[src/rtl/spi_mailbox_master_pkg.sv]
// rtl/spi_mailbox_master_pkg.sv - shared widths, field positions and FSM states for the SPI mailbox master
package spi_mailbox_master_pkg;

    localparam int ENTRY_W = 41;
    localparam int RW_BIT  = 40;
    localparam int CMD_HI  = 39;
    localparam int CMD_LO  = 32;
    localparam int DATA_W  = 32;
    localparam int FRAME_W = 40;

    typedef enum logic [2:0] {
        IDLE,
        POLL,
        LOAD,
        SHIFT,
        FINISH,
        GAP
    } state_e;

endpackage

[src/rtl/spi_mailbox_master_if.sv]
// rtl/spi_mailbox_master_if.sv - mailbox B-port handshake between the SPI master and the mailbox
interface spi_mailbox_master_if;

    logic                                         mb_en;
    logic [4:0]                                   mb_addr;
    logic [spi_mailbox_master_pkg::ENTRY_W-1:0]   mb_rdata;
    logic                                         mb_dvalid;
    logic                                         mb_stop;
    logic                                         mb_done;
    logic [spi_mailbox_master_pkg::ENTRY_W-1:0]   mb_wdata;

    modport master (
        output mb_en,
        output mb_addr,
        output mb_done,
        output mb_wdata,
        input  mb_rdata,
        input  mb_dvalid,
        input  mb_stop
    );

    modport slave (
        input  mb_en,
        input  mb_addr,
        input  mb_done,
        input  mb_wdata,
        output mb_rdata,
        output mb_dvalid,
        output mb_stop
    );

endinterface

[src/rtl/spi_shift_engine.sv]
// rtl/spi_shift_engine.sv - mode-0 SPI serialiser: prescaler, SCLK, 40-bit shift register, MISO capture
module spi_shift_engine
    import spi_mailbox_master_pkg::*;
#(
    parameter int CLK_DIV = 4
) (
    input  logic               clk,
    input  logic               rst_n,
    input  logic               start,
    input  logic [FRAME_W-1:0] frame,
    output logic               done,
    output logic [DATA_W-1:0]  rx_data,
    output logic               spi_sclk,
    output logic               spi_cs_n,
    output logic               spi_mosi,
    input  logic               spi_miso
);

    localparam int DIV_W  = $clog2(CLK_DIV);
    localparam int EDGES  = 2 * FRAME_W;
    localparam int EDGE_W = $clog2(EDGES + 1);

    logic               active_q, active_d;
    logic [DIV_W-1:0]   div_q, div_d;
    logic [EDGE_W-1:0]  edge_q, edge_d;
    logic               sclk_q, sclk_d;
    logic               cs_n_q, cs_n_d;
    logic [FRAME_W-1:0] sr_q, sr_d;
    logic [DATA_W-1:0]  rx_q, rx_d;
    logic               done_q, done_d;
    logic               tick;

    assign tick = (div_q == DIV_W'(CLK_DIV - 1));

    // After the 80th edge one extra half-period elapses with SCLK low before CS is released.
    always_comb begin
        active_d = active_q;
        div_d    = div_q;
        edge_d   = edge_q;
        sclk_d   = sclk_q;
        cs_n_d   = cs_n_q;
        sr_d     = sr_q;
        rx_d     = rx_q;
        done_d   = 1'b0;
        if (start) begin
            active_d = 1'b1;
            div_d    = '0;
            edge_d   = '0;
            sclk_d   = 1'b0;
            cs_n_d   = 1'b0;
            sr_d     = frame;
            rx_d     = '0;
        end else if (active_q) begin
            div_d = tick ? '0 : div_q + 1'b1;
            if (tick) begin
                if (edge_q == EDGE_W'(EDGES)) begin
                    active_d = 1'b0;
                    cs_n_d   = 1'b1;
                    done_d   = 1'b1;
                end else begin
                    edge_d = edge_q + 1'b1;
                    sclk_d = ~sclk_q;
                    if (!sclk_q) begin
                        rx_d = {rx_q[DATA_W-2:0], spi_miso};
                    end else begin
                        sr_d = {sr_q[FRAME_W-2:0], 1'b0};
                    end
                end
            end
        end
    end

    always_ff @(posedge clk or negedge rst_n) begin
        if (!rst_n) begin
            active_q <= 1'b0;
            div_q    <= '0;
            edge_q   <= '0;
            sclk_q   <= 1'b0;
            cs_n_q   <= 1'b1;
            sr_q     <= '0;
            rx_q     <= '0;
            done_q   <= 1'b0;
        end else begin
            active_q <= active_d;
            div_q    <= div_d;
            edge_q   <= edge_d;
            sclk_q   <= sclk_d;
            cs_n_q   <= cs_n_d;
            sr_q     <= sr_d;
            rx_q     <= rx_d;
            done_q   <= done_d;
        end
    end

    assign done     = done_q;
    assign rx_data  = rx_q;
    assign spi_sclk = sclk_q;
    assign spi_cs_n = cs_n_q;
    assign spi_mosi = sr_q[FRAME_W-1];

endmodule

[src/rtl/spi_mailbox_master.sv]
// rtl/spi_mailbox_master.sv - polls mailbox slots, sends each entry as a 40-bit SPI frame, writes back results
module spi_mailbox_master
    import spi_mailbox_master_pkg::*;
#(
    parameter int CLK_DIV   = 4,
    parameter int NUM_SLOTS = 16,
    parameter int POLL_WAIT = 3,
    parameter int CS_GAP    = 2
) (
    input  logic                  clk,
    input  logic                  rst_n,
    input  logic                  enable,
    spi_mailbox_master_if.master  mb,
    output logic                  spi_sclk,
    output logic                  spi_cs_n,
    output logic                  spi_mosi,
    input  logic                  spi_miso,
    output logic                  busy,
    output logic [15:0]           frame_cnt
);

    localparam int PTR_W   = $clog2(NUM_SLOTS);
    localparam int WAIT_W  = $clog2(POLL_WAIT + 1);
    localparam int GAP_CYC = CS_GAP * CLK_DIV;
    localparam int GAP_W   = $clog2(GAP_CYC + 1);

    state_e             state_q, state_d;
    logic [PTR_W-1:0]   ptr_q, ptr_d;
    logic [WAIT_W-1:0]  wait_q, wait_d;
    logic               skip_q, skip_d;
    logic [GAP_W-1:0]   gap_q, gap_d;
    logic [ENTRY_W-1:0] entry_q, entry_d;
    logic               mb_en_q, mb_en_d;
    logic [4:0]         mb_addr_q, mb_addr_d;
    logic               mb_done_q, mb_done_d;
    logic [ENTRY_W-1:0] mb_wdata_q, mb_wdata_d;
    logic               busy_q, busy_d;
    logic [15:0]        frame_cnt_q, frame_cnt_d;

    logic               eng_done;
    logic [DATA_W-1:0]  eng_rx;
    logic [PTR_W-1:0]   next_ptr;

    assign next_ptr = (ptr_q == PTR_W'(NUM_SLOTS - 1)) ? '0 : ptr_q + 1'b1;

    spi_shift_engine #(
        .CLK_DIV (CLK_DIV)
    ) u_engine (
        .clk      (clk),
        .rst_n    (rst_n),
        .start    (state_q == LOAD),
        .frame    ({entry_q[RW_BIT], entry_q[CMD_HI-1:CMD_LO], entry_q[DATA_W-1:0]}),
        .done     (eng_done),
        .rx_data  (eng_rx),
        .spi_sclk (spi_sclk),
        .spi_cs_n (spi_cs_n),
        .spi_mosi (spi_mosi),
        .spi_miso (spi_miso)
    );

    always_comb begin
        state_d     = state_q;
        ptr_d       = ptr_q;
        wait_d      = wait_q;
        skip_d      = skip_q;
        gap_d       = gap_q;
        entry_d     = entry_q;
        mb_en_d     = mb_en_q;
        mb_addr_d   = mb_addr_q;
        mb_done_d   = 1'b0;
        mb_wdata_d  = mb_wdata_q;
        busy_d      = busy_q;
        frame_cnt_d = frame_cnt_q;
        case (state_q)
            IDLE: begin
                mb_en_d = 1'b0;
                if (enable) begin
                    state_d   = POLL;
                    mb_en_d   = 1'b1;
                    mb_addr_d = 5'(ptr_q);
                    wait_d    = '0;
                    skip_d    = 1'b0;
                end
            end
            POLL: begin
                // skip_q marks the one-cycle enable-low bubble between two slot probes
                if (skip_q) begin
                    skip_d = 1'b0;
                    if (enable) begin
                        mb_en_d   = 1'b1;
                        mb_addr_d = 5'(ptr_q);
                        wait_d    = '0;
                    end else begin
                        state_d = IDLE;
                    end
                end else if (mb.mb_dvalid) begin
                    entry_d = mb.mb_rdata;
                    mb_en_d = 1'b0;
                    busy_d  = 1'b1;
                    state_d = LOAD;
                end else if (mb.mb_stop || wait_q == WAIT_W'(POLL_WAIT - 1)) begin
                    mb_en_d = 1'b0;
                    skip_d  = 1'b1;
                    ptr_d   = next_ptr;
                end else begin
                    wait_d = wait_q + 1'b1;
                end
            end
            LOAD: begin
                state_d = SHIFT;
            end
            SHIFT: begin
                if (eng_done) begin
                    state_d = FINISH;
                end
            end
            FINISH: begin
                mb_done_d   = 1'b1;
                mb_en_d     = 1'b1;
                mb_wdata_d  = entry_q[RW_BIT] ? {1'b1, entry_q[CMD_HI:CMD_LO], eng_rx} : entry_q;
                frame_cnt_d = frame_cnt_q + 16'd1;
                ptr_d       = next_ptr;
                gap_d       = '0;
                state_d     = GAP;
            end
            GAP: begin
                mb_en_d = 1'b0;
                if (gap_q == GAP_W'(GAP_CYC - 1)) begin
                    busy_d = 1'b0;
                    if (enable) begin
                        state_d   = POLL;
                        mb_en_d   = 1'b1;
                        mb_addr_d = 5'(ptr_q);
                        wait_d    = '0;
                        skip_d    = 1'b0;
                    end else begin
                        state_d = IDLE;
                    end
                end else begin
                    gap_d = gap_q + 1'b1;
                end
            end
            default: begin
                state_d = IDLE;
            end
        endcase
    end

    always_ff @(posedge clk or negedge rst_n) begin
        if (!rst_n) begin
            state_q     <= IDLE;
            ptr_q       <= '0;
            wait_q      <= '0;
            skip_q      <= 1'b0;
            gap_q       <= '0;
            entry_q     <= '0;
            mb_en_q     <= 1'b0;
            mb_addr_q   <= '0;
            mb_done_q   <= 1'b0;
            mb_wdata_q  <= '0;
            busy_q      <= 1'b0;
            frame_cnt_q <= '0;
        end else begin
            state_q     <= state_d;
            ptr_q       <= ptr_d;
            wait_q      <= wait_d;
            skip_q      <= skip_d;
            gap_q       <= gap_d;
            entry_q     <= entry_d;
            mb_en_q     <= mb_en_d;
            mb_addr_q   <= mb_addr_d;
            mb_done_q   <= mb_done_d;
            mb_wdata_q  <= mb_wdata_d;
            busy_q      <= busy_d;
            frame_cnt_q <= frame_cnt_d;
        end
    end

    assign mb.mb_en    = mb_en_q;
    assign mb.mb_addr  = mb_addr_q;
    assign mb.mb_done  = mb_done_q;
    assign mb.mb_wdata = mb_wdata_q;
    assign busy        = busy_q;
    assign frame_cnt   = frame_cnt_q;

endmodule

[src/flat_wrapper.sv]
// flat-port wrapper written by rule: the top's interface ports become plain ports
module spi_mailbox_master_flat import spi_mailbox_master_pkg::*;
#(
    parameter int CLK_DIV   = 4,
    parameter int NUM_SLOTS = 16,
    parameter int POLL_WAIT = 3,
    parameter int CS_GAP    = 2
)
  (clk, rst_n, enable, spi_sclk, spi_cs_n, spi_mosi, spi_miso, busy, frame_cnt, mb_mb_en, mb_mb_addr, mb_mb_done, mb_mb_wdata, mb_mb_rdata, mb_mb_dvalid, mb_mb_stop);
  spi_mailbox_master_if mb_i ();
  input  logic clk;
  input  logic rst_n;
  input  logic enable;
  output logic spi_sclk;
  output logic spi_cs_n;
  output logic spi_mosi;
  input  logic spi_miso;
  output logic busy;
  output logic [15:0] frame_cnt;
  output wire logic [$bits(mb_i.mb_en)-1:0] mb_mb_en;
  output wire logic [$bits(mb_i.mb_addr)-1:0] mb_mb_addr;
  output wire logic [$bits(mb_i.mb_done)-1:0] mb_mb_done;
  output wire logic [$bits(mb_i.mb_wdata)-1:0] mb_mb_wdata;
  input wire logic [$bits(mb_i.mb_rdata)-1:0] mb_mb_rdata;
  input wire logic [$bits(mb_i.mb_dvalid)-1:0] mb_mb_dvalid;
  input wire logic [$bits(mb_i.mb_stop)-1:0] mb_mb_stop;
  assign mb_mb_en = mb_i.mb_en;
  assign mb_mb_addr = mb_i.mb_addr;
  assign mb_mb_done = mb_i.mb_done;
  assign mb_mb_wdata = mb_i.mb_wdata;
  assign mb_i.mb_rdata = mb_mb_rdata;
  assign mb_i.mb_dvalid = mb_mb_dvalid;
  assign mb_i.mb_stop = mb_mb_stop;
  spi_mailbox_master #(.CLK_DIV(CLK_DIV), .NUM_SLOTS(NUM_SLOTS), .POLL_WAIT(POLL_WAIT), .CS_GAP(CS_GAP)) u_core (.clk(clk), .rst_n(rst_n), .enable(enable), .mb(mb_i), .spi_sclk(spi_sclk), .spi_cs_n(spi_cs_n), .spi_mosi(spi_mosi), .spi_miso(spi_miso), .busy(busy), .frame_cnt(frame_cnt));
endmodule
[config.mk]
export PLATFORM = asap7
export DESIGN_NAME = spi_mailbox_master_flat
export DESIGN_NICKNAME = d
export VERILOG_FILES = /design/src/rtl/spi_mailbox_master_pkg.sv /design/src/rtl/spi_mailbox_master_if.sv /design/src/rtl/spi_shift_engine.sv /design/src/rtl/spi_mailbox_master.sv /design/src/flat_wrapper.sv
export SDC_FILE = /design/constraint.sdc
export NUM_CORES = 1
export LEC_CHECK = 0
export BUFFER_PORTS_ARGS = -buffer_cell BUFx2_ASAP7_75t_R
export CORE_MARGIN = 1
export CORE_UTILIZATION = 59
export CORNER = TC
export CTS_CLUSTER_SIZE = 30
export DETAILED_ROUTE_END_ITERATION = 12
export PLACE_DENSITY_LB_ADDON = 0.1
export SLEW_MARGIN = 20
export SYNTH_ARGS = -nofsm -noshare
export SYNTH_HDL_FRONTEND = slang
export SYNTH_HIERARCHICAL = 1
export SYNTH_MINIMUM_KEEP_SIZE = 0
export SYNTH_SLANG_ARGS = --single-unit
[constraint.sdc]
# times in ps, capacitances in fF
create_clock -name clk -period 387 [get_ports clk]
set_input_delay 58.05 -clock clk [delete_from_list [all_inputs] [get_ports clk]]
set_output_delay 58.05 -clock clk [all_outputs]
set_load 3 [all_outputs]
==> After elaboration in Yosys (flattened, before gate mapping) <==
Cells that the tools add are included.
Widths: inputs -> output; s select.
{ "op_classes": {"mux": 77, "n_bitwise": 2, "div_mod_pow": 0, "shifts": 0, "reduce_logical": 24, "eq_ne": 27, "magnitude_cmp": 0, "multipliers": 0, "add_sub_neg": 6} }
{ "ops": {"columns": ["op", "n"], "rows": [
  ["$mux 40", 5],
  ["$mux 32", 5],
  ["$mux 41", 1],
  ["$mux 1", 32],
  ["$mux 7", 4],
  ["$mux 4", 5],
  ["$reduce_and 4->1", 5],
  ["$mux 3", 6],
  ["$pmux 3 s6", 1],
  ["$add 16x1->16 const B", 1],
  ["$mux 2", 8],
  ["$ne 2x2->1 const B", 8],
  ["$pmux 4 s2", 2],
  ["$mux 5", 3],
  ["$pmux 5 s3", 1],
  ["$reduce_and 3->1", 5],
  ["$reduce_bool 2->1", 7],
  ["$ne 3x2->1 const B", 3],
  ["$add 4x1->4 const B", 2],
  ["$add 7x1->7 const B", 1],
  ["$eq 7x7->1 const B", 1],
  ["$eq 3x2->1 const B", 2],
  ["$eq 3x3->1 const B", 2],
  ["$ne 2x1->1 const B", 3],
  ["other kinds (18)", 23]
]} }
{ "word_totals": {"latchBits": 0, "output_inout_bits": 68, "inputBits": 47, "memories": 0, "mem_bits_ro": 0, "regBits": 205, "elab_cells": 156, "mem_bits_rw": 0} }

==> Logic depth before layout (Yosys ltp) <==
Gate-level depths: netlist (run 1).
{ "depth": {"word_depth": 6, "depth_mapped": 8, "ltp_nobuf": 5} }

==> By module <==
The synthesis (run 1) kept the hierarchy.
{ "modules_own_cells": {"columns": ["mod", "seq_area_each_um2", "area_each_um2", "n_inst", "cells_each"], "rows": [
  ["spi_mailbox_master", 45.111, 86.474, 1, 618],
  ["spi_shift_engine", 32.222, 53.786, 1, 298]
]} }

==> Worst setup path before layout (run 1) <==
OpenSTA, ideal clock, no wires.
{ "synth_path": {"kind": "register to register", "start": "register u_core.state_q[1]", "end": "register u_core.u_engine.sr_q[19]", "synth_period_minus_slack_ps": 317.2, "slack_ps": 69.8, "setup_time_ps": 20.8, "path_buffers": 3, "required_ps": 366.2, "stages_incl_launch_ff": 9, "arrival_ps": 296.4, "path_cell_list": "DFFASRHQNx1 BUFx4f INVx1 AND3x1 INVx1 OAI21x1 BUFx3 BUFx3 OA222x2"} }
{ "synth_between": {"elab_chain_cells": 3, "elab_cells_between_ends": 7, "cone_classes": "eq/ne (2); mux (1); reduce/logical (4)"} }
{ "synth_lines": {"columns": ["item", "line", "rtl"], "rows": [
  ["start, declared", "spi_mailbox_master.sv:27", "state_e state_q, state_d;"],
  ["start signal, assigned", "spi_mailbox_master.sv:164", "state_q <= state_d;"],
  ["$eq 3x2->1 (*)", "spi_mailbox_master.sv:51", ".start (state_q == LOAD),"],
  ["$ne 2x2->1 (no source line) / $reduce_bool 2->1 (equally long branches)", null, null],
  ["$reduce_and 4->1 (no source line)", null, null],
  ["end signal, assigned", "spi_shift_engine.sv:89", "sr_q <= sr_d;"],
  ["end, declared", "spi_shift_engine.sv:28", "logic [FRAME_W-1:0] sr_q, sr_d;"]
]} }
Mark *: on every way between the ends. The rest lies on a longest branch, timed or not.
A chain may end at the register's enable or synchronous reset.

==> Final worst setup path (run 1) <==
{ "layout_path": {"start": "register u_core.state_q[0]", "end": "register u_core.mb_wdata_q[1] (netlist: u_core/mb.mb_wdata[1])"} }
{ "layout_between": {"elab_chain_cells": 1} }
{ "layout_lines": {"columns": ["item", "line", "rtl"], "rows": [
  ["$eq 3x3->1", "spi_mailbox_master.sv:74", "case (state_q)"],
  ["end signal, assigned", "spi_mailbox_master.sv:173", "mb_wdata_q <= mb_wdata_d;"],
  ["end, declared", "spi_mailbox_master.sv:36", "logic [ENTRY_W-1:0] mb_wdata_q, mb_wdata_d;"]
]} }
Every way passes these cells.

==> results of run 1 <==
## layer usage
layer | track usage (%) | up-vias
M2 | 26.0 | 5254
M1 | - | 3522
M4 | 2.20 | 102
M7 | 0 | -
M6 | 0 | 0
M3 | 20.4 | 696
M5 | 2.62 | 0
## worst paths after layout
check / start / slack [ps] / end
worst max-delay path: u_core/state_q[0]$_DFFE_PN0P_ / 14 / u_core/mb.mb_wdata[1]$_DFFE_PN0P_
max in group asynchronous: rst_n / 240 / u_core/mb.mb_wdata[22]$_DFFE_PN0P_
min in group asynchronous: rst_n / 4 / u_core/mb.mb_addr[1]$_DFFE_PN0P_
worst min-delay path: enable / 4 / u_core/skip_q$_DFFE_PN0P_
worst max register to register: u_core/state_q[0]$_DFFE_PN0P_ / 14 / u_core/mb.mb_wdata[1]$_DFFE_PN0P_
worst min register to register: u_core/mb.mb_en$_DFFE_PN0P_ / 59 / u_core/mb.mb_en$_DFFE_PN0P_
## critical path, stage by stage (launching register included)
cell	delay, ps
DFFASRHQNx1	89
AND2x4	41
NAND2x1	24
INVx2	12
BUFx6f	27
NAND2x1	54
OA21x2	30
## placed cells by master, fill, tap and decap left out, drive strengths merged
cell type  netlist  final
AND2            19     19
AND3            50     50
AND4             4      4
AO21            89     89
AO22             2      2
AO221            2      2
AO222            1      1
AO31             1      1
AO32             1      1
AOI21            6      6
AOI211           1      1
AOI22            2      2
BUF             57    221
DFFASRHQN      204    204
INV            195    196
NAND2           41     41
NAND3            2      2
NOR2            39     39
NOR3             3      3
OA21            47     47
OA211            6      6
OA222           38     38
OAI21            9      9
OAI22           32     32
OR2              6      6
OR3             20     20
OR4             10     10
OR5              4      4
TIEHI            2    204
TIELO            1      1
XNOR2           14     14
XOR2             8      8
## cells by family after synthesis
group / count (synthesis)
compound gates: 237
xor+xnor: 22
buf+inv: 252
flops: 204
other cells: 3
simple gates: 198
## where the power goes
group / switching [W] / internal, W
Sequential: 0.0000892 / 0.000709
Combinational: 0.000454 / 0.000367
Clock: 0.000215 / 0.000311
## sequential cells by signal, indices dropped and copies added, names as in the netlist
signal / count
u_core/frame_cnt: 16
u_core/u_engine/spi_cs_n: 1
u_core/mb.mb_addr: 4
u_core/mb.mb_wdata: 41
u_core/u_engine/sr_q: 40
u_core/state_q: 3
u_core/mb.mb_en: 1
u_core/u_engine/active_q: 1
u_core/gap_q: 4
u_core/u_engine/rx_data: 32
u_core/busy: 1
u_core/ptr_q: 4
u_core/u_engine/done: 1
u_core/u_engine/div_q: 2
u_core/skip_q: 1
u_core/mb.mb_done: 1
u_core/u_engine/edge_q: 7
u_core/u_engine/spi_sclk: 1
u_core/entry_q: 41
u_core/wait_q: 2
## stage by stage
stage	hold slack, ps	instance area [sq um]	std cells
2_1_floorplan	31.4	149	1118
3_3_place_gp	57.6	158	1308
3_5_place_dp	59.1	158	1308
4_1_cts	1.93	168	1395
5_1_grt	0.727	168	1395
6_report	3.72	168	1395
## cell type report
cell class / count / area share (%)
clock buffers: 41 / 3.81
clock inverters: 1 / 0.0434
inverters: 195 / 5.09
multi-input cells: 457 / 29.5
flip-flops and latches: 204 / 46.0
well taps: 112 / 1.94
tie cells: 205 / 5.34
repair buffers: 180 / 8.24
## timing repair
item	CTS	global route
hold endpoints to repair	122	0
hold buffers	45	0
resized for setup	0	0
==> impl_results.md, run 1 <==
- Status: completed
- Yosys top cell area share: 55.1%
- Core area: 233 sq um
- IR drop worst, VDD: 6160 uV
- Peak Freq: 2.68 GHz
- CTS tree: done
- Width of the die: 17.4 um
- Root Driver: BUFx4
- Main combinational cell family by area after synthesis: compound AO/OA/AOI/OAI gates
- Pin count of the biggest net entering global routing: 85
- Synth cell types: 39
- Register area: slightly below 80 sq um
- Area contributors post-synth: DFFASRHQNx1 55%, INVx1 6.1%, AO21x1 5.6%
- Sink Count: 204
- Nets: ~1300
- Total grt overflow: 0
- Starting density of the core: between 60 and 70%
- M3 WL: 1240 um
- Vias per inst: 6.86
- Final antenna-violating net count: 0
- H-tree levels: 1
- Hpwl dp: 1750 um
- Layout Skew: 7.41 ps
- Setup WS post-layout: between 10 and 15 ps
- Req. time, crit path: between 400 and 500 ps
- CTS Buffer Depth: 3
- Fraction of layout cells with a size suffix above 1: 28.5%
- Place WS: 63.0 ps
- Max Used Layer: M5
- DR pass1 iterations: 4
- Total Neg Setup Slack: 0 ps
- Overall power: 0.00214 W
- # port buffers: 113
- Boundary Pins: approximately 120
- Final Max Tran Viols: 0
- Syn_area_per_cell: 0.153 sq um
- Cell taking the most area after synthesis: DFFASRHQNx1
- Crit end category: flop
- First-pass GRT wire length: approximately 4200 um
- Post-synthesis sequential area ratio: a little under three fifths
- Max-slew headroom: 24.0%
- Synth warn: 34
- Area of the multi-input gates: 49.6 sq um
- Row count: 56
- Leakage: roughly 120 nW
- WL M4: 317 um
- Die ar.: just over 300 sq um
- Largest fanout on the critical path: 67
- Initial drt markers: 221
- Max_cap viols: 0
- Adder-Cell Fraction of Synth Area: 0%
- Number of setup violations in the final report: 0
- Most frequent cell after synthesis: DFFASRHQNx1
- Crit path kind: flop to flop
- RSZ-0062 raised after global routing: no
- Area fraction in compound gates after synthesis: 19.9%
- DRC: 0
- CTS buffer count: 25
- Top_reg_cell synth: DFFASRHQNx1
- Setup Fix Bufs, Post-CTS: 0
- N_diodes: 0
- Clock Pin Slew Worst Setup and Hold Paths: 14 ps
- Startpoint types: flop
- Synth-to-Final Area Change: 19.8%
- Final period utilization: a little over nine tenths
- Avg WL per Cell: 1.85 um
- Routed vias: 9574
- Power density cells: 12800 nW/um^2
- WL M2: 921 um
- Synth top cells by count: 204 x DFFASRHQNx1, 195 x INVx1, 89 x AO21x1, 50 x AND3x1, 47 x OA21x2
- Fillers: 1220
- Worst skew pair latency: 97 ps
- Cells after Synth: 916
- Final number of hold-violating endpoints: 0
- Share of flip-flops with an asynchronous set or reset: 100%
- HP Class: input pin to flop
- Simple-Gate Fraction of Synth Area: 12.9%
- Minimum clock period: 373 ps
- Reg2reg path depth: 6
- Chip height: 17.4 um
- Gr usage total: 10.4%
- WHS Path Cells: 3
- Post-Route WL: roughly 2600 um
- Routability-driven placement congestion ratio: 0.555
- Least-Margin Pin Slew: roughly 240 ps
- Data arrival, critical path: 446 ps
- Xor/xnor share of the synthesized area: 2.54%
- Synthesized flop and latch total: 204
- Netlist Area Pre-Place: 140 sq um
- Vias in the first global route: around 8800
- Final core utilization: between 70% and 80%
Power figures use the tool's default switching activity.
==> run 2, diff against run 1 <==
Settings changed: CELL_PAD_IN_SITES_DETAIL_PLACEMENT set to 1, CELL_PAD_IN_SITES_GLOBAL_PLACEMENT set to 1, CORE_UTILIZATION 59 to 49.
==> impl_results.md, run 2 (synthesized netlist as in run 1, its figures left out) <==
- Startpoint types: flop
- CTS buffer count: 25
- Least-Margin Pin Slew: about 190 ps
- # port buffers: 113
- Number of setup violations in the final report: 0
- Initial drt markers: 186
- Chip height: around 19 um
- Boundary Pins: 115
- Peak Freq: 2.66 GHz
- Min Hold Slack: 4.98 ps
- Post-Route WL: 2900 um
- Worst skew pair latency: 96 ps
- Layout Skew: about 7.8 ps
- Largest fanout on the critical path: 67
- Final antenna-violating net count: 0
- Synth-to-Final Area Change: 20.3%
- Crit end category: flop
- Pin count of the biggest net entering global routing: 68
- HP Class: input pin to async pin
- DRC: 0
- DR pass1 iterations: 5
- Crit path kind: flop to flop
- Max-slew headroom: 40.5%
- Dpl cells: around 1300
- Total Neg Setup Slack: 0 ps
- CTS Buffer Depth: 3
- Final number of hold-violating endpoints: 0
- Avg WL per Cell: 2.05 um
- Data arrival, critical path: 450 ps
- First-pass GRT wire length: ~4600 um
- Nets: 1319
- Hpwl dp: 1950 um
- End point of the critical path: u_core/mb.mb_wdata[16]$_DFFE_PN0P_
- Setup Fix Bufs, Post-CTS: 0
- Register-to-Register Setup Slack: 11 ps
- Final Max Tran Viols: 0
- FF-to-FF End: u_core/mb.mb_wdata[16]$_DFFE_PN0P_
- Starting density of the core: 49.7%
- Sink Count: 204
- IR drop worst, VDD: 4870 uV
- H-tree levels: 1
- Req. time, crit path: 461 ps
- CTS tree: done
- Total grt overflow: 0
- Vias in the first global route: roughly 9200
- Overall power: between 0.002 and 0.0025 W
- Final period utilization: around 100%
- Fraction of layout cells with a size suffix above 1: roughly 29%
- Row count: just over 60
- Minimum clock period: approximately 380 ps
- Reg2reg path depth: 6
- Max_cap viols: 0
- Core area: 282 sq um
- Vias per inst: 6.79
- Clock Pin Slew Worst Setup and Hold Paths: 15 ps
- Width of the die: around 19 um
- RSZ-0062 raised after global routing: no
- Root Driver: BUFx4
- N_diodes: 0
- Crit path launch: u_core/state_q[2]$_DFFE_PN0P_
- Most frequent cells in the layout: 204 x DFFASRHQNx1, 204 x TIEHIx1, 193 x INVx1, 168 x BUFx2, 89 x AO21x1
- Leakage: 116 nW
- Die ar.: 358 sq um
- Worst reg2reg path startpoint: u_core/state_q[2]$_DFFE_PN0P_
- Routed vias: 9577
- Gr usage total: 9.79%
- Status: completed
- Non-Filler Instances: roughly 1400
- Routability-driven placement congestion ratio: 0.551
- Power density cells: 12800 nW/um^2
-- run 2: worst min path at each step --
stage	startpoint	to	slack [ps]	cells after the start
2_1_floorplan	rst_n	u_core/u_engine/spi_cs_n$_DFFE_PN1P_	31	0
3_3_place_gp	u_core/u_engine/rx_data[31]$_DFFE_PN0P_	u_core/u_engine/rx_data[31]$_DFFE_PN0P_	58	1
3_5_place_dp	u_core/u_engine/rx_data[31]$_DFFE_PN0P_	u_core/u_engine/rx_data[31]$_DFFE_PN0P_	58	1
4_1_cts	enable	u_core/skip_q$_DFFE_PN0P_	1	3
5_1_grt	rst_n	u_core/wait_q[0]$_DFFE_PN0P_	0.9	3
6_report	rst_n	u_core/wait_q[0]$_DFFE_PN0P_	5	3
-- run 2: what timing repair did --
action | 4_1_cts | 5_1_grt
setup endpoints to repair | 0 | 29
hold endpoints to repair | 131 | 1
hold buffers | 47 | 1
gates resized for setup | 0 | 1
-- run 2: layout make-up --
cell class / count / area [sq um]
clock buffer: 42 / 6.34
fill: 2032 / 113
inverter: 195 / 8.56
multi-input combinational: 457 / 49.6
sequential: 204 / 77.3
tap: 124 / 3.62
tie: 205 / 8.97
timing repair buffer: 184 / 14.2
-- run 2: power breakdown --
group / leakage (nW) / internal, W / switching (W) / total, W
clock: 8.37 / 0.000304 / 0.000216 / 0.000520
sequential: 32.3 / 0.000709 / 0.0000875 / 0.000796
combinational: 75.8 / 0.000370 / 0.000464 / 0.000835
total: 116 / 0.00138 / 0.000768 / 0.00215
-- run 2: layer usage --
layer	up-vias	GRT usage (%)	wire length [um]
M1	3529	-	-
M2	5429	23.3	1130
M3	520	20.4	1450
M4	99	1.90	231
M5	0	2.31	92
M6	0	0	0
M7	-	0	0
-- run 2: critical path, stage by stage (launching register included) --
cell,delay [ps]
DFFASRHQNx1,86
INVx1,60
NAND2x2,59
INVx2,15
BUFx6f,37
NAND2x1,35
OA21x2,26
-- run 2: metrics by stage --
step | util [%] | setup WS, ps | area (sq um)
floorplan | - | 69.8 | 149
global placement | 56.3 | 20.4 | 159
detailed placement | 56.3 | 9.52 | 159
CTS | 59.8 | 7.22 | 169
global route | 59.8 | 3.89 | 169
finish | 59.8 | 10.9 | 169
==> run 3, diff against run 2 <==
Settings changed: CORE_UTILIZATION 49 to 50, CTS_BUF_LIST set to BUFx2_ASAP7_75t_R.
==> impl_results.md, run 3 (synthesized netlist as in run 1, its figures left out) <==
- Status: completed
- CTS tree: done
- Post-Route WL: 2910 um
- H-tree levels: 2
- Pin count of the biggest net entering global routing: 89
- Startpoint types: flop
- Hpwl dp: 1980 um
- Final Max Tran Viols: 0
- Layout Skew: ~11 ps
- Area of the multi-input gates: approximately 50 sq um
- M3 WL: roughly 1400 um
- RSZ-0062 raised after global routing: no
- Crit end category: flop
- Routed vias: 9754
- Vias in the first global route: 9349
- Boundary Pins: approximately 120
- Initial drt markers: 200
- Vias per inst: 6.76
- Data arrival, critical path: 395 ps
- Nets: 1343
- DRC: 0
- Final core utilization: about three fifths
- Clock Pin Slew Worst Setup and Hold Paths: roughly 25 ps
- Req. time, crit path: around 450 ps
- HP Class: input pin to async pin
- # port buffers: 113
- Die ar.: 351 sq um
- Final number of hold-violating endpoints: 0
- CTS resizes: 0
- Fillers: 2023
- Sink Count: 204
- Minimum clock period: 330 ps
- Width of the die: 18.7 um
- Starting density of the core: 51.0%
- Total Neg Setup Slack: 0 ps
- Routability-driven placement congestion ratio: 0.552
- Fraction of layout cells with a size suffix above 1: 30.6%
- Most frequent cells in the layout: 222 x BUFx2, 204 x DFFASRHQNx1, 204 x TIEHIx1, 193 x INVx1, 89 x AO21x1
- Row count: 61
- Leakage: 113 nW
- Most common cell after layout, fill and taps aside: BUFx2
- Synth-to-Final Area Change: 19.5%
- Crit path kind: flop to flop
- WL M2: around 1100 um
- Worst skew pair latency: 94 ps
- Peak Freq: around 3.0 GHz
- Least-Margin Pin Slew: 230 ps
- Register area: between 70 and 80 sq um
- CTS Buffer Depth: 3
- WL M4: 251 um
- Chip height: ~19 um
- DR pass1 iterations: 3
- IR drop worst, VDD: 5950 uV
- First-pass GRT wire length: about 4700 um
- Final antenna-violating net count: 0
- Power density cells: ~12000 nW/um^2
- Root Driver: BUFx2
- N_diodes: 0
- Avg WL per Cell: 2.02 um
- Max-slew headroom: 28.0%
- Total grt overflow: 0
- Core area: 275 sq um
- Largest fanout on the critical path: 23
- Gr usage total: 10.2%
- Final period utilization: a little under nine tenths
- Max_cap viols: 0
- CTS buffer count: 37
- Number of setup violations in the final report: 0
[run 3: cell types whose count changed in the layout (fill, tap and decap cells not counted)]
cell     before  now
BUFx2       168  222
BUFx3        16   20
BUFx4         3    0
BUFx6f        8    5
BUFx8        30    0
INVx2         2   14
NAND2x1      40   41
NAND2x2       1    0
[run 3: worst paths after layout]
check / start / end / slack [ps] / depth (start not counted)
hold / removal: rst_n / u_core/mb.mb_wdata[38]$_DFFE_PN0P_ / 8 / 3
setup / recovery: u_core/state_q[0]$_DFFE_PN0P_ / u_core/u_engine/rx_data[17]$_DFFE_PN0P_ / 57 / 5
hold reg to reg: u_core/u_engine/rx_data[20]$_DFFE_PN0P_ / u_core/u_engine/rx_data[21]$_DFFE_PN0P_ / 54 / 1
max in group asynchronous: rst_n / u_core/mb.mb_wdata[6]$_DFFE_PN0P_ / 225 / 4
setup reg to reg: u_core/state_q[0]$_DFFE_PN0P_ / u_core/u_engine/rx_data[17]$_DFFE_PN0P_ / 57 / 5
min in group clk: mb_mb_rdata[27] / u_core/entry_q[27]$_DFFE_PN0P_ / 11 / 4
[run 3: stage by stage]
step | total power [W] | cell area (sq um) | std cells | setup WS [ps] | hold WS (ps)
global placement | 0.00161 | 159 | 1321 | 71.3 | 56.7
CTS | 0.00200 | 167 | 1432 | 59.4 | 1.39
detailed placement | 0.00163 | 159 | 1321 | 63.8 | 58.0
floorplan | 0.00152 | 149 | 1118 | 69.8 | 31.4
finish | 0.00200 | 168 | 1443 | 57.5 | 7.64
global route | 0.00207 | 168 | 1443 | 42.3 | 0.0277
[run 3: critical path, cell delays in order (launching register included)]
cell and delay, ps:
DFFASRHQNx1 96, AND3x1 49, INVx2 43, OAI21x1 23, BUFx3 56, OAI22x1 27
[run 3: power by group]
group          internal [W]  switching, W  leakage, nW  total (W)
clock network      0.000139      0.000230         4.16   0.000370
logic              0.000371      0.000460         76.6   0.000831
registers          0.000704     0.0000907         32.3   0.000795
[run 3: what timing repair did]
item / 4_1_cts / 5_1_grt
setup buffers: 0 / 0
hold buffers: 47 / 11
endpoints found under the hold margin: 136 / 11
[run 3: per-layer routing]
metal	GRT usage (%)	part of all wire, %	up-vias
M1	-	-	3587
M2	24.2	38	5470
M3	20.7	50	588
M4	2.52	8.6	109
M5	2.80	3.6	0
M6	0	0	0
M7	0	0	-
[run 3: cell type report]
| type | count | share of cell area, % |
|---|---|---|
| Tap cell | 122 | 2.12 |
| Sequential cell | 204 | 46.2 |
| Multi-Input combinational cell | 457 | 29.6 |
| Tie cell | 205 | 5.35 |
| Timing Repair Buffer | 196 | 9.00 |
| Inverter | 195 | 5.11 |
| Clock buffer | 52 | 2.26 |
| Clock inverter | 12 | 0.418 |
